`src/rtl/ioexp_host.sv`:
```
// Initiator for the 8243-style expander link: turns nibble commands into P2/PROG
// waveforms, with all timing counted in clk cycles.
module ioexp_host #(
    parameter int T_SETUP     = 2,
    parameter int T_PROG      = 4,
    parameter int T_HOLD      = 2,
    parameter int T_GAP       = 2,
    parameter int INIT_PULSES = 2
) (
    input  logic       clk,
    input  logic       rst,
    input  logic       cmd_valid,
    output logic       cmd_ready,
    input  logic [1:0] cmd_op,
    input  logic [1:0] cmd_port,
    input  logic [3:0] cmd_data,
    output logic       done,
    output logic [3:0] rsp_data,
    output logic [3:0] p2o,
    output logic       p2_oe,
    input  logic [3:0] p2i,
    output logic       prog_n
);

    typedef enum logic [2:0] {
        S_INIT, S_IDLE, S_SETUP, S_PROG, S_HOLD, S_GAP
    } state_t;

    localparam logic [1:0] OP_RD = 2'b00;

    state_t     state;
    logic [7:0] cnt;
    logic [7:0] init_cnt;
    logic [1:0] op_q;
    logic [3:0] data_q;
    logic       is_init;
    logic [3:0] p2i_s1, p2i_s2;

    always_ff @(posedge clk or posedge rst) begin
        if (rst) begin
            p2i_s1 <= 4'h0;
            p2i_s2 <= 4'h0;
        end else begin
            p2i_s1 <= p2i;
            p2i_s2 <= p2i_s1;
        end
    end

    always_ff @(posedge clk or posedge rst) begin
        if (rst) begin
            state     <= S_INIT;
            cnt       <= 8'd0;
            init_cnt  <= 8'd0;
            op_q      <= 2'b00;
            data_q    <= 4'h0;
            is_init   <= 1'b0;
            cmd_ready <= 1'b0;
            done      <= 1'b0;
            rsp_data  <= 4'h0;
            p2o       <= 4'h0;
            p2_oe     <= 1'b0;
            prog_n    <= 1'b1;
        end else begin
            done <= 1'b0;
            case (state)
                // Dummy port-6 reads give the responder the PROG edges it needs to leave reset.
                S_INIT: begin
                    if (INIT_PULSES == 0) begin
                        state     <= S_IDLE;
                        cmd_ready <= 1'b1;
                    end else begin
                        op_q    <= OP_RD;
                        data_q  <= 4'h0;
                        is_init <= 1'b1;
                        p2o     <= {OP_RD, 2'b10};
                        p2_oe   <= 1'b1;
                        cnt     <= 8'(T_SETUP - 1);
                        state   <= S_SETUP;
                    end
                end
                S_IDLE: begin
                    if (cmd_valid) begin
                        op_q      <= cmd_op;
                        data_q    <= cmd_data;
                        is_init   <= 1'b0;
                        cmd_ready <= 1'b0;
                        p2o       <= {cmd_op, cmd_port};
                        p2_oe     <= 1'b1;
                        cnt       <= 8'(T_SETUP - 1);
                        state     <= S_SETUP;
                    end
                end
                S_SETUP: begin
                    if (cnt == 8'd0) begin
                        prog_n <= 1'b0;
                        // Release the bus on the same edge PROG falls so the responder can drive it.
                        if (op_q == OP_RD) begin
                            p2_oe <= 1'b0;
                            p2o   <= 4'h0;
                        end else begin
                            p2o <= data_q;
                        end
                        cnt   <= 8'(T_PROG - 1);
                        state <= S_PROG;
                    end else begin
                        cnt <= cnt - 8'd1;
                    end
                end
                S_PROG: begin
                    if (cnt == 8'd0) begin
                        prog_n <= 1'b1;
                        done   <= ~is_init;
                        if (op_q == OP_RD && !is_init)
                            rsp_data <= p2i_s2;
                        cnt   <= 8'(T_HOLD - 1);
                        state <= S_HOLD;
                    end else begin
                        cnt <= cnt - 8'd1;
                    end
                end
                S_HOLD: begin
                    if (cnt == 8'd0) begin
                        p2_oe <= 1'b0;
                        p2o   <= 4'h0;
                        cnt   <= 8'(T_GAP - 1);
                        state <= S_GAP;
                    end else begin
                        cnt <= cnt - 8'd1;
                    end
                end
                S_GAP: begin
                    if (cnt == 8'd0) begin
                        if (is_init)
                            init_cnt <= init_cnt + 8'd1;
                        if (is_init && (init_cnt + 8'd1 < 8'(INIT_PULSES))) begin
                            state <= S_INIT;
                        end else begin
                            state     <= S_IDLE;
                            cmd_ready <= 1'b1;
                        end
                    end else begin
                        cnt <= cnt - 8'd1;
                    end
                end
                default: state <= S_INIT;
            endcase
        end
    end

endmodule

```
`config.mk`:
```
export PLATFORM = ihp-sg13g2
export DESIGN_NAME = ioexp_host
export DESIGN_NICKNAME = d
export VERILOG_FILES = /design/src/rtl/ioexp_host.sv
export SDC_FILE = /design/constraint.sdc
export NUM_CORES = 1
export LEC_CHECK = 0
export BUFFER_PORTS_ARGS = -buffer_cell sg13g2_buf_2
export CAP_MARGIN = 25
export CORE_AREA = 22 22 111 114
export CTS_CLUSTER_SIZE = 7
export DETAILED_ROUTE_END_ITERATION = 10
export DIE_AREA = 0 0 133 136
export PLACE_DENSITY = 0.78
export SYNTH_ARGS = -nofsm -noshare
export SYNTH_HDL_FRONTEND = slang
export SYNTH_SLANG_ARGS = --single-unit
export TNS_END_PERCENT = 1
```
`constraint.sdc`:
```
create_clock -name clk -period 1.15 [get_ports clk]
set_input_delay 0 -clock clk [delete_from_list [all_inputs] [get_ports clk]]
set_output_delay 0 -clock clk [all_outputs]
set_load 0.1 [all_outputs]
```
# After elaboration in Yosys (flattened, before gate mapping)
# Cells that the tools add are included.
dict set report op_classes {
  addsub 2
  order_cmp 1
  eq_ne 13
  mux 35
  n_bitwise 1
  reduce_logical 21
}
# cell count
set op_table {}
lappend op_table {{$pmux W8 S5} 1}
lappend op_table {{$mux W8} 4}
lappend op_table {{$mux W4} 5}
lappend op_table {{$pmux W3 S6} 1}
lappend op_table {{$ne A2 B2 Y1 const B} 8}
lappend op_table {{$pmux W4 S4} 1}
lappend op_table {{$mux W3} 5}
lappend op_table {{$reduce_and A3 Y1} 4}
lappend op_table {{$mux W1} 11}
lappend op_table {{$reduce_and A5 Y1} 2}
lappend op_table {{$add A8 B1 Y8 const B} 1}
lappend op_table {{$logic_not A8 Y1} 1}
lappend op_table {{$lt A8 B2 Y1 const B} 1}
lappend op_table {{$pmux W4 S2} 1}
lappend op_table {{$reduce_and A4 Y1} 2}
lappend op_table {{$sub A8 B1 Y8 const B} 1}
lappend op_table {{$eq A3 B2 Y1 const B} 2}
lappend op_table {{$eq A3 B3 Y1 const B} 2}
lappend op_table {{$pmux W1 S2} 3}
lappend op_table {{$reduce_bool A2 Y1} 3}
lappend op_table {{$reduce_bool A5 Y1} 1}
lappend op_table {{$pmux W1 S4} 1}
lappend op_table {{$pmux W2 S2} 1}
lappend op_table {{$reduce_bool A4 Y1} 1}
lappend op_table {{9 further kinds} 10}
dict set report totals {
  ff_bits 46
  input_bits 15
  output_inout_bits 12
  wordCells 87
}

# Depth between registers and ports, before layout
# Gate-level depths: netlist of run 1.
dict set report logic_depth {
  word_depth 6
  ltp_mapped 6
}

# Least setup slack after synthesis of run 1
# No wires, ideal clock.
dict set report synth_path {
  kind {flip-flop to flip-flop}
  startpoint {register cnt[0]}
  endpoint {register rsp_data[0]}
  setup_ps 126
  t_arrival_ps 1072
  path_slack_ps -48
  stages_incl_launch_ff 7
  n_path_buf 2
  synth_period_minus_slack_ps 1198
  path_cell_list {dfrbpq_1 or4_1 buf_4 nor3_1 and4_1 buf_2 mux2_1}
}
dict set report synth_between {
  elab_chain_len 2
}
# element line_no
set synth_rtl {}
lappend synth_rtl {{start: declaration} 32} ;# logic [7:0] cnt;
lappend synth_rtl {{start signal: assignment} 77} ;# cnt <= 8'(T_SETUP - 1);
lappend synth_rtl {{start signal: assignment} 89} ;# cnt <= 8'(T_SETUP - 1);
lappend synth_rtl {{start signal: assignment} 103} ;# cnt <= 8'(T_PROG - 1);
lappend synth_rtl {{$logic_not A8 Y1} 110} ;# if (cnt == 8'd0) begin
lappend synth_rtl {{$reduce_and A3 Y1 (no source line)} -}
lappend synth_rtl {{end signal: assignment} 114} ;# rsp_data <= p2i_s2;
lappend synth_rtl {{end: declaration} 18} ;# output logic [3:0] rsp_data,
# No other way between the ends.
# A chain may end at the register's enable or synchronous reset.

# Worst setup path in the final report of run 1
dict set report layout_path {
  startpoint {register cnt[4]}
  endpoint {register init_cnt[5]}
}
dict set report layout_between {
  elab_chain_len 2
}
# element line_no
set layout_rtl {}
lappend layout_rtl {{$logic_not A8 Y1} 132} ;# if (cnt == 8'd0) begin
lappend layout_rtl {{$reduce_and A3 Y1 (no source line)} -}
lappend layout_rtl {{end signal: assignment} 134} ;# init_cnt <= init_cnt + 8'd1;
lappend layout_rtl {{end: declaration} 33} ;# logic [7:0] init_cnt;
# No other way between the ends.

==> results.py, run 1 <==
metrics = {
    "layout": {
        "fill_cells": 408,
        "layout-drive-gt1-share": 0.2158,
        "area_growth_pct": 21.77,
        "stdcell_area_um2": 4832,
        "antenna_cells": 0,
        "nets": 307,
    },
    "sta": {
        "hold_violations": 0,
        "fmax_mhz": 871.1,
        "tightest_slew_ps": 242.1,
        "drv_slew": 0,
        "maxSlewHeadroom": 0.9035,
        "fin_skew_ps": 5.082,
        "final-setup-viol-count": 0,
        "min_period_ps": 1148,
        "worst_slack_ps": 2.064,
        "drv_fanout": 0,
        "rsz0062_at_grt": "true",
        "min_period_over_period": 0.9982,
        "setup-tns-final_ps": 0,
    },
    "worst_hold_path": {
        "hold_class": "input port to flop",
        "hp-start": "cmd_op[1]",
    },
    "route": {
        "avgViaCountPerCell": 6.178,
        "ant_nets": 0,
        "dr.pass1.iters": 4,
        "num_vias": 1804,
        "drt-total-wl_um": 7062,
        "wl_per_cell_um": 24.18,
        "drc": 0,
        "drt-initial-drc-count": 82,
    },
    "grt": {
        "antenna_found_initial": 0,
        "grt_pass1_wl_um": 11250,
        "grt.total_usage": 0.05626,
        "grt_max_degree": 9,
        "overflow": 0,
        "grt_pass1_vias": 1826,
    },
    "power_and_ir_drop": {
        "clkPwrFrac": 0.222,
        "p_per_area_nw_per_um2": 582.9,
        "ir_drop_uv": 5830,
        "power.internal_uw": 2438,
        "power.switching_uw": 378.2,
        "seqPwrFrac": 0.748,
        "leakagePower_uw": 0.2338,
        "p_sw_frac": 0.1343,
        "p_comb_frac": 0.030,
    },
    "synth": {
        "yosysSeqAreaShare": 0.5679,
        "synth.largest_area_cell": "dfrbpq_1",
        "syn-num-nets": 227,
        "syn_area_um2": 3968,
        "netlist_instances": 212,
        "yosysUniqueCellTypes": 30,
        "synth_top_cell_area_share": 0.5679,
        "yosys-top-cells-area": "dfrbpq_1 57%, mux2_1 5.5%, nand2_1 3.5%",
        "yosysWarnings": 1,
        "ys_ff_latch": 46,
        "syn_area_per_cell_um2": 18.72,
    },
    "flow_run": {
        "cap_violations": 0,
    },
    "placed_design": {
        "place_ws_ps": -38.50,
        "dp_hpwl_um": 5119,
        "post_dp_cell_area_um2": 4474,
        "gp_congestion": 0.4690,
        "io_buffers": 26,
    },
    "die": {
        "fp-row-count": 24,
        "die_height_um": 136,
        "io_pins": 27,
        "die_width_um": 133,
        "die_area_um2": 18090,
        "start_util": 0.4926,
        "taps": 0,
        "core_area_um2": 8056,
    },
    "worst_setup_path": {
        "worstSetupStartpoint": "cnt[4]",
        "end_kind": "flop",
        "crit_type": "flop to flop",
        "critPathArrivalTime_ps": 1260,
        "critPathLaunchType": "flop",
        "r2r-start": "cnt[4]",
        "worstPathMaxFanout": 7,
        "worstPathRequired_ps": 1260,
        "reg2reg_slack_ps": 2,
    },
    "clock_network": {
        "htree_levels": 3,
        "cts_buffer_depth": 2,
        "cts_root_buf": "buf_4",
        "path_clk_slew_ps": 50,
        "tritoncts": "built",
        "cts_inserted_buffers": 9,
        "cts.sink_count": 46,
        "worstSkewPairLatency_ps": 230,
    },
    "status": {
        "status": "completed",
    },
}
routing by layer:
metal / GRT usage / up-vias / wire length [um]
Metal2: 0.1584 / 804 / 3945
Metal5: 0 / - / 0
Metal1: - / 944 / -
Metal3: 0.07757 / 56 / 2762
Metal4: 0.0008015 / 0 / 354
cell usage in the layout, fill, tap and decap left out, drive strengths merged, types with 8 or more instances in the layout:
cell type	netlist	layout
inv	14	16
o21ai	14	14
nand3	14	14
dfrbpq	46	46
dlygate4sd3	0	9
nor2	10	10
a21o	8	8
mux2	12	12
buf	10	79
nand2	19	19
power by group through the flow:
stage | Combinational (uW) | Clock, uW | Sequential [uW]
final | 84.9 | 624 | 2110
after detailed placement | 65.5 | 0 | 2130
after global placement | 64.1 | 0 | 2130
after floorplan | 23.5 | 0 | 2140
after global routing | 91.3 | 696 | 2110
after CTS | 84.1 | 647 | 2110
cells in the mapped netlist:
| cell type | instances |
|---|---|
| a21oi_1 | 7 |
| or3_2 | 1 |
| or2_2 | 1 |
| inv_1 | 14 |
| xor2_1 | 2 |
| buf_2 | 3 |
| nor2_1 | 10 |
| and4_2 | 1 |
| buf_1 | 5 |
| buf_4 | 2 |
| mux2_1 | 12 |
| or4_1 | 3 |
| nor3_1 | 6 |
| nand2b_1 | 5 |
| o21ai_1 | 14 |
| nor2b_1 | 1 |
| and4_1 | 1 |
| xnor2_1 | 7 |
| a22oi_1 | 6 |
| nand4_1 | 6 |
| nand3_1 | 14 |
| nor4_2 | 2 |
| nor4_1 | 3 |
| a21o_1 | 8 |
| nand2_1 | 19 |
| dfrbpq_1 | 46 |
| a221oi_1 | 3 |
| and2_1 | 2 |
| or2_1 | 3 |
| and3_1 | 5 |
logic make-up (layout without fill, tap and decap cells):
| family | after synthesis | count (layout) | synth area share |
|---|---|---|---|
| buf+inv | 24 | 104 | 0.04253 |
| xor+xnor | 9 | 9 | 0.03292 |
| compound gates | 38 | 38 | 0.1010 |
| mux | 12 | 12 | 0.05487 |
| simple gates | 83 | 83 | 0.2007 |
| flops | 46 | 46 | 0.5679 |
stage by stage:
stage	util	power, uW	std cells	hold slack (ps)
floorplan	-	2161	212	32.23
global placement	0.5554	2195	269	90.94
detailed placement	0.5554	2197	269	91.68
CTS	0.5944	2837	291	39.07
global route	0.5998	2893	292	47.14
finish	0.5998	2816	292	55.57
worst max-delay path, stage by stage (launching register included):
cell      delay [ps]
dfrbpq_2         200
or4_1            290
nor4_2           190
buf_8            120
nand4_1          120
xnor2_1          110
repair_timing:
item	CTS	global route
setup endpoints to repair	10	27
setup buffers	2	1
hold buffers	9	0
gates resized for setup	2	10
endpoints found under the hold margin	9	0
pin swaps	4	5
flip-flops by register name, indices dropped and copies added (netlist names):
| signal | flops |
|---|---|
| p2_oe | 1 |
| cnt | 8 |
| p2o | 4 |
| p2i_s1 | 4 |
| init_cnt | 8 |
| rsp_data | 4 |
| done | 1 |
| data_q | 4 |
| p2i_s2 | 4 |
| cmd_ready | 1 |
| is_init | 1 |
| state | 3 |
| prog_n | 1 |
| op_q | 2 |
path summary, 6_finish.rpt:
kind | endpoint | cells past startpoint
setup / recovery | init_cnt[5] | 5
hold / removal | op_q[1] | 5
setup reg to reg | init_cnt[5] | 5
hold reg to reg | p2i_s2[2] | 0
max in group asynchronous | init_cnt[7] | 4
min in group asynchronous | p2i_s1[1] | 2
final cells by class:
| class | count | area, um2 | share of cell area |
|---|---|---|---|
| clock buffers | 9 | 130.6 | 0.02704 |
| clock inverters | 2 | 10.89 | 0.002253 |
| inverters | 14 | 76.20 | 0.01577 |
| multi-input cells | 142 | 1582 | 0.3275 |
| flip-flops and latches | 46 | 2261 | 0.4679 |
| repair buffers | 79 | 771.1 | 0.1596 |
No activity file was read; power rests on OpenSTA's default activity.
==> run 2: changes to the inputs <==
==> constraint.sdc (replaced) <==
create_clock -name clk -period 1.05 [get_ports clk]
set_input_delay 0 -clock clk [delete_from_list [all_inputs] [get_ports clk]]
set_output_delay 0 -clock clk [all_outputs]
set_load 0.1 [all_outputs]
==> run 2 against run 1 <==
The run now ends with negative setup slack unresolved. Wire length increased by 3.7%. Final cell count up 8.6%. Final area increased by 4.0%. Register-to-register slack got worse by 150 ps. Global-route usage about the same. First-iteration DRC count is 4.9% lower. Power grew 9.3%. Count of clock-buffer cells in the layout is the same. Flip-flop and latch count unchanged. Via count is 7.5% higher. Combinational power increased by 5.3%. Critical path depth did not move. Critical path type unchanged. Highest routed layer unchanged.
==> results.py, run 2 (synthesized netlist as in run 1, its figures left out) <==
metrics = {
    "status": {
        "violations": "negative setup slack",
        "status": "complete, but fails checks",
    },
    "die": {
        "io_pins": 27,
        "die_area_um2": 18090,
        "fp-row-count": 24,
        "die_height_um": 136,
        "taps": 0,
        "core_area_um2": 8056,
        "start_util": 0.4926,
        "die_width_um": 133,
    },
    "worst_setup_path": {
        "r2r-start": "cnt[5]",
        "critPathArrivalTime_ps": 1310,
        "ff2ff_path_depth": 5,
        "crit_type": "flop to flop",
        "reg2reg_slack_ps": -150,
        "end_kind": "flop",
        "worstPathMaxFanout": 4,
        "critPathLaunchType": "flop",
        "r2r-end": "rsp_data[2]",
        "worstPathRequired_ps": 1160,
    },
    "route": {
        "ant_nets": 0,
        "drt-total-wl_um": 7321,
        "drc": 0,
        "metal4_length_um": 291,
        "wl_metal2_um": 4136,
        "drt-initial-drc-count": 78,
        "wl_per_cell_um": 23.09,
        "num_vias": 1940,
        "dr_wl_metal3_um": 2893,
        "dr.pass1.iters": 4,
        "avgViaCountPerCell": 6.120,
    },
    "grt": {
        "grt_pass1_wl_um": 11400,
        "overflow": 0,
        "antenna_found_initial": 0,
        "use_metal3": 0.08051,
        "busiest_layer": "Metal2",
        "grt.total_usage": 0.05649,
        "grt_pass1_vias": 1884,
        "grt_max_degree": 9,
        "gr-usage-metal4": 0.0002672,
        "grtUsagemetal2": 0.1560,
    },
    "clock_network": {
        "cts_buffer_depth": 2,
        "cts_inserted_buffers": 9,
        "tritoncts": "built",
        "worstSkewPairLatency_ps": 230,
        "cts_root_buf": "buf_4",
        "cts.sink_count": 46,
        "path_clk_slew_ps": 40,
        "htree_levels": 3,
    },
    "sta": {
        "drv_fanout": 0,
        "maxSlewHeadroom": 0.8911,
        "worst_slack_ps": -148.9,
        "tightest_slew_ps": 273.1,
        "fmax_mhz": 834.1,
        "min_period_ps": 1199,
        "hold_violations": 0,
        "min_period_over_period": 1.142,
        "final-setup-viol-count": 30,
        "fin_skew_ps": 4.204,
        "drv_slew": 0,
        "rsz0062_at_grt": "true",
    },
    "layout": {
        "area_growth_pct": 26.61,
        "layout-drive-gt1-share": 0.2145,
        "reg_top3": "cnt: 8 flops, init_cnt: 8 flops",
        "antenna_cells": 0,
        "nets": 332,
        "final_cell_mix": "59 x buf_1, 38 x dfrbpq_1, 33 x buf_2",
        "final_common_cell": "buf_1",
    },
    "power_and_ir_drop": {
        "ir_drop_uv": 3575,
        "p_per_area_nw_per_um2": 612.4,
        "leakagePower_uw": 0.2247,
        "total_power_uw": 3077,
    },
    "worst_hold_path": {
        "worstHoldEndpoint": "state[0]",
        "hp-start": "cmd_valid",
        "hold_class": "input port to flop",
        "holdPathStages": 4,
    },
    "placed_design": {
        "dp_hpwl_um": 5364,
        "place_ws_ps": -138.5,
        "gp_congestion": 0.4625,
        "io_buffers": 26,
    },
    "flow_run": {
        "cap_violations": 0,
    },
}
-- run 2: metal layers --
| layer | share of wire | up-vias |
|---|---|---|
| Metal2 | 0.56 | 880 |
| Metal4 | 0.040 | 0 |
| Metal5 | 0 | - |
| Metal1 | - | 998 |
| Metal3 | 0.40 | 62 |
-- run 2: through the flow --
stage                     cells  setup TNS, ps  utilization  hold WS (ps)  cell area (um2)
after detailed placement    286          -1781       0.5682         92.35             4578
after floorplan             212          -1553            -         32.23             3975
after CTS                   309          -1657       0.6083         58.95             4901
after global placement      286          -1374       0.5682         91.96             4578
after global routing        317          -4174       0.6236         65.71             5024
final                       317          -2348       0.6236         76.31             5024
-- run 2: worst max-delay path by stage --
stage          startpoint           to  slack, ps  cells after the start
6_report           cnt[5]  rsp_data[2]       -150                      5
5_1_grt            cnt[1]  init_cnt[2]       -210                      6
2_1_floorplan      cnt[4]  init_cnt[5]       -100                      5
3_3_place_gp       cnt[4]  rsp_data[1]       -100                      4
3_5_place_dp       cnt[4]  init_cnt[2]       -140                      5
4_1_cts            cnt[7]  init_cnt[2]       -140                      5
-- run 2: final cells by class --
| type | instances | area [um2] |
|---|---|---|
| clock buffers | 9 | 130.6 |
| clock inverters | 2 | 10.89 |
| fillers | 393 | 3032 |
| inverters | 14 | 76.20 |
| multi-input cells | 142 | 1593 |
| flip-flops and latches | 46 | 2268 |
| repair buffers | 104 | 945.3 |
-- run 2: where the power goes --
group,switching [uW],total (uW),internal [uW]
Combinational,46.3,89.4,43.1
Clock,357,677,320
Sequential,3.78,2310,2310
Total,407,3080,2670
-- run 2: repair_timing --
item,in CTS,in global routing
gates resized for setup,6,16
hold endpoints to repair,9,0
setup buffers,3,8
pin swaps,7,17
hold buffers,9,0
setup endpoints to repair,24,36
-- run 2: worst max-delay path: stages (launching register included) --
cell	delay (ps)
dfrbpq_2	190
or4_1	270
buf_8	110
nor3_2	90
and4_2	240
mux2_1	170
==> run 3: changes to the inputs <==
--- a/config.mk
+++ b/config.mk
@@ -5,13 +5,14 @@
 export SDC_FILE = /design/constraint.sdc
 export NUM_CORES = 1
 export LEC_CHECK = 0
+export ABC_AREA = 1
 export BUFFER_PORTS_ARGS = -buffer_cell sg13g2_buf_2
 export CAP_MARGIN = 25
-export CORE_AREA = 22 22 111 114
+export CORE_AREA = 22 22 110 113
 export CTS_CLUSTER_SIZE = 7
 export DETAILED_ROUTE_END_ITERATION = 10
-export DIE_AREA = 0 0 133 136
-export PLACE_DENSITY = 0.78
+export DIE_AREA = 0 0 132 135
+export PLACE_DENSITY = 0.79
 export SYNTH_ARGS = -nofsm -noshare
 export SYNTH_HDL_FRONTEND = slang
 export SYNTH_SLANG_ARGS = --single-unit
==> run 3 against run 2 <==
The flow still finishes with violations (negative setup slack). Critical path depth up 4. Sequential share of layout area down 0.33 points. Maximum frequency up 2.2%. Combinational power rose to 28 times the previous value. Non-clock buffer count down 6. Clock power up 0.9%. Flip-flop and latch count unchanged. Die area down 1.5%. First-iteration DRC count up 17%. Critical endpoint is now init_cnt[6]. Largest cell class unchanged. Largest power group unchanged.
==> results.py, run 3 <==
metrics = {
    "route": {
        "num_vias": 1862,
        "ant_nets": 0,
        "drt-initial-drc-count": 91,
        "drt-total-wl_um": 6582,
        "dr_wl_metal3_um": 2635,
        "drc": 0,
        "dr.pass1.iters": 4,
        "avgViaCountPerCell": 5.335,
        "metal4_length_um": 100,
        "wl_per_cell_um": 18.86,
        "wl_metal2_um": 3846,
    },
    "die": {
        "die_height_um": 135,
        "io_pins": 27,
        "die_width_um": 132,
        "die_area_um2": 17820,
        "taps": 0,
        "core_area_um2": 7637,
        "fp-row-count": 23,
        "start_util": 0.5134,
    },
    "layout": {
        "reg_top3": "cnt: 8 flops, init_cnt: 8 flops",
        "antenna_cells": 0,
        "final_cell_mix": "50 x nand2_1, 45 x buf_1, 44 x dfrbpq_1",
        "final_core_util": 0.6595,
        "ff_latch_area_um2": 2257,
        "fill_cells": 375,
        "area_growth_pct": 28.46,
        "nets": 364,
        "final_common_cell": "nand2_1",
        "multi_input_area_um2": 1479,
        "layout-drive-gt1-share": 0.2092,
    },
    "worst_setup_path": {
        "critPathLaunchType": "flop",
        "crit_buf_inv": 3,
        "end_kind": "flop",
        "cp_top_family": "simple AND/OR/NAND/NOR gates",
        "crit_type": "flop to flop",
        "max_stage_delay_ps": 190,
        "path_cells": "nor3_2, nand2_2, nor3_2, nand3_1, buf_4, inv_2, nand3_1, buf_4, mux2_1",
        "critPathArrivalTime_ps": 1280,
        "worstPathMaxFanout": 8,
        "crit_path_top_delay_cell": "dfrbpq_2",
        "worstPathRequired_ps": 1160,
    },
    "grt": {
        "grt_max_degree": 9,
        "overflow": 0,
        "grt.total_usage": 0.05297,
        "grt_pass1_vias": 1837,
        "grt_pass1_wl_um": 10630,
        "antenna_found_initial": 0,
    },
    "sta": {
        "fin_skew_ps": 4.476,
        "drv_slew": 0,
        "maxSlewHeadroom": 0.9098,
        "min_period_ps": 1174,
        "tightest_slew_ps": 226.2,
        "rsz0062_at_grt": "true",
        "hold_violations": 0,
        "final-setup-viol-count": 29,
        "worst_slack_ps": -123.7,
        "drv_fanout": 0,
        "fmax_mhz": 852.0,
        "min_period_over_period": 1.118,
        "setup-tns-final_ps": -2521,
    },
    "synth": {
        "ys_ff_latch": 46,
        "syn_area_per_cell_um2": 16.07,
        "synth-xor-area-share": 0.02962,
        "syn_area_um2": 3921,
        "yosysWarnings": 1,
        "syn-num-nets": 259,
        "synth_top_cell_area_share": 0.5748,
        "synthSimpleGateAreaFrac": 0.2244,
        "synth_comb_area_leader": "simple AND/OR/NAND/NOR gates",
        "yosysUniqueCellTypes": 22,
        "synth.area.mux_share": 0.004628,
        "netlist_instances": 244,
        "yosysMostFrequentCell": "nand2_1",
        "synth.largest_area_cell": "dfrbpq_1",
        "synth_compound_area_frac": 0.1087,
        "synth_common_cells": "55 x nand2_1, 46 x dfrbpq_1, 33 x o21ai_1, 31 x inv_1, 17 x nand3_1",
        "yosysSeqAreaShare": 0.5748,
        "yosys-top-cells-area": "dfrbpq_1 57%, nand2_1 10%, o21ai_1 7.6%",
        "ys.flop_type": "dfrbpq_1",
    },
    "placed_design": {
        "gp_congestion": 0.4870,
        "dp_hpwl_um": 4969,
        "place_ws_ps": -122.4,
        "io_buffers": 26,
    },
    "clock_network": {
        "path_clk_slew_ps": 40,
        "cts_inserted_buffers": 9,
        "post-cts-setup-buffers": 0,
        "cts_root_buf": "buf_4",
        "worstSkewPairLatency_ps": 220,
        "tritoncts": "built",
        "cts.sink_count": 46,
        "cts_buffer_depth": 2,
        "htree_levels": 3,
    },
    "status": {
        "status": "complete, but fails checks",
        "violations": "negative setup slack",
    },
    "power_and_ir_drop": {
        "leakagePower_uw": 0.1941,
        "ir_drop_uv": 9903,
        "p_per_area_nw_per_um2": 1269,
        "total_power_uw": 6393,
    },
    "flow_run": {
        "cap_violations": 0,
    },
    "worst_hold_path": {
        "hold_class": "input port to asynchronous set/reset pin",
    },
}
-- run 3: changes by cell type after synthesis, sizes merged, moves of 3 or more --
cell	before	now
a21o	8	0
a221oi	3	0
and3	5	0
buf	10	4
inv	14	32
mux2	12	1
nand2	19	59
nand3	14	17
nand4	6	1
nor2	10	17
nor4	5	1
o21ai	14	33
or2	4	0
or4	3	0
-- run 3: what timing repair did --
action | CTS | global route
gates resized for setup | 6 | 12
setup endpoints to repair | 29 | 37
gates cloned | 0 | 0
pin swaps | 4 | 1
hold buffers | 11 | 1
hold endpoints to repair | 11 | 1
-- run 3: kinds of logic after synthesis --
logic type / after synthesis
multiplexers: 1
buffers and inverters: 36
flip-flops: 46
XOR/XNOR: 8
AO/OA/AOI/OAI: 46
AND/OR/NAND/NOR: 107
-- run 3: routing by layer --
| layer | GRT usage | part of all wire | up-vias |
|---|---|---|---|
| Metal1 | - | - | 1039 |
| Metal2 | 0.1424 | 0.58 | 796 |
| Metal3 | 0.07843 | 0.40 | 27 |
| Metal4 | 0 | 0.015 | 0 |
| Metal5 | 0 | 0 | - |
-- run 3: power breakdown --
group	total, uW	internal, uW	switching (uW)
sequential	3210	3060	154
clock	683	321	363
combinational	2500	874	1620
total	6390	4250	2140
-- run 3: final timing paths --
kind	startpoint	to	slack, ps	cells after the start
min in group clk	cmd_valid	cnt[7]	170	5
setup reg to reg	cnt[0]	init_cnt[6]	-120	9
hold / removal	rst	cnt[2]	130	2
hold reg to reg	p2i_s1[2]	p2i_s2[2]	200	0
max in group asynchronous	rst	cnt[1]	630	3
setup / recovery	cnt[0]	init_cnt[6]	-120	9
-- run 3: cell type report --
| cell class | count | area share |
|---|---|---|
| Sequential cell | 46 | 0.4481 |
| Multi-Input combinational cell | 162 | 0.2936 |
| Timing Repair Buffer | 98 | 0.1938 |
| Inverter | 32 | 0.03638 |
| Clock buffer | 9 | 0.02594 |
| Clock inverter | 2 | 0.002161 |
-- run 3: per-stage QoR --
| step | instance area [um2] | std cells | hold slack, ps |
|---|---|---|---|
| 2_1_floorplan | 3921 | 244 | 32.23 |
| 3_3_place_gp | 4641 | 326 | 91.06 |
| 3_5_place_dp | 4641 | 326 | 91.81 |
| 4_1_cts | 4986 | 348 | 3.954 |
| 5_1_grt | 5037 | 349 | 131.2 |
| 6_report | 5037 | 349 | 127.3 |
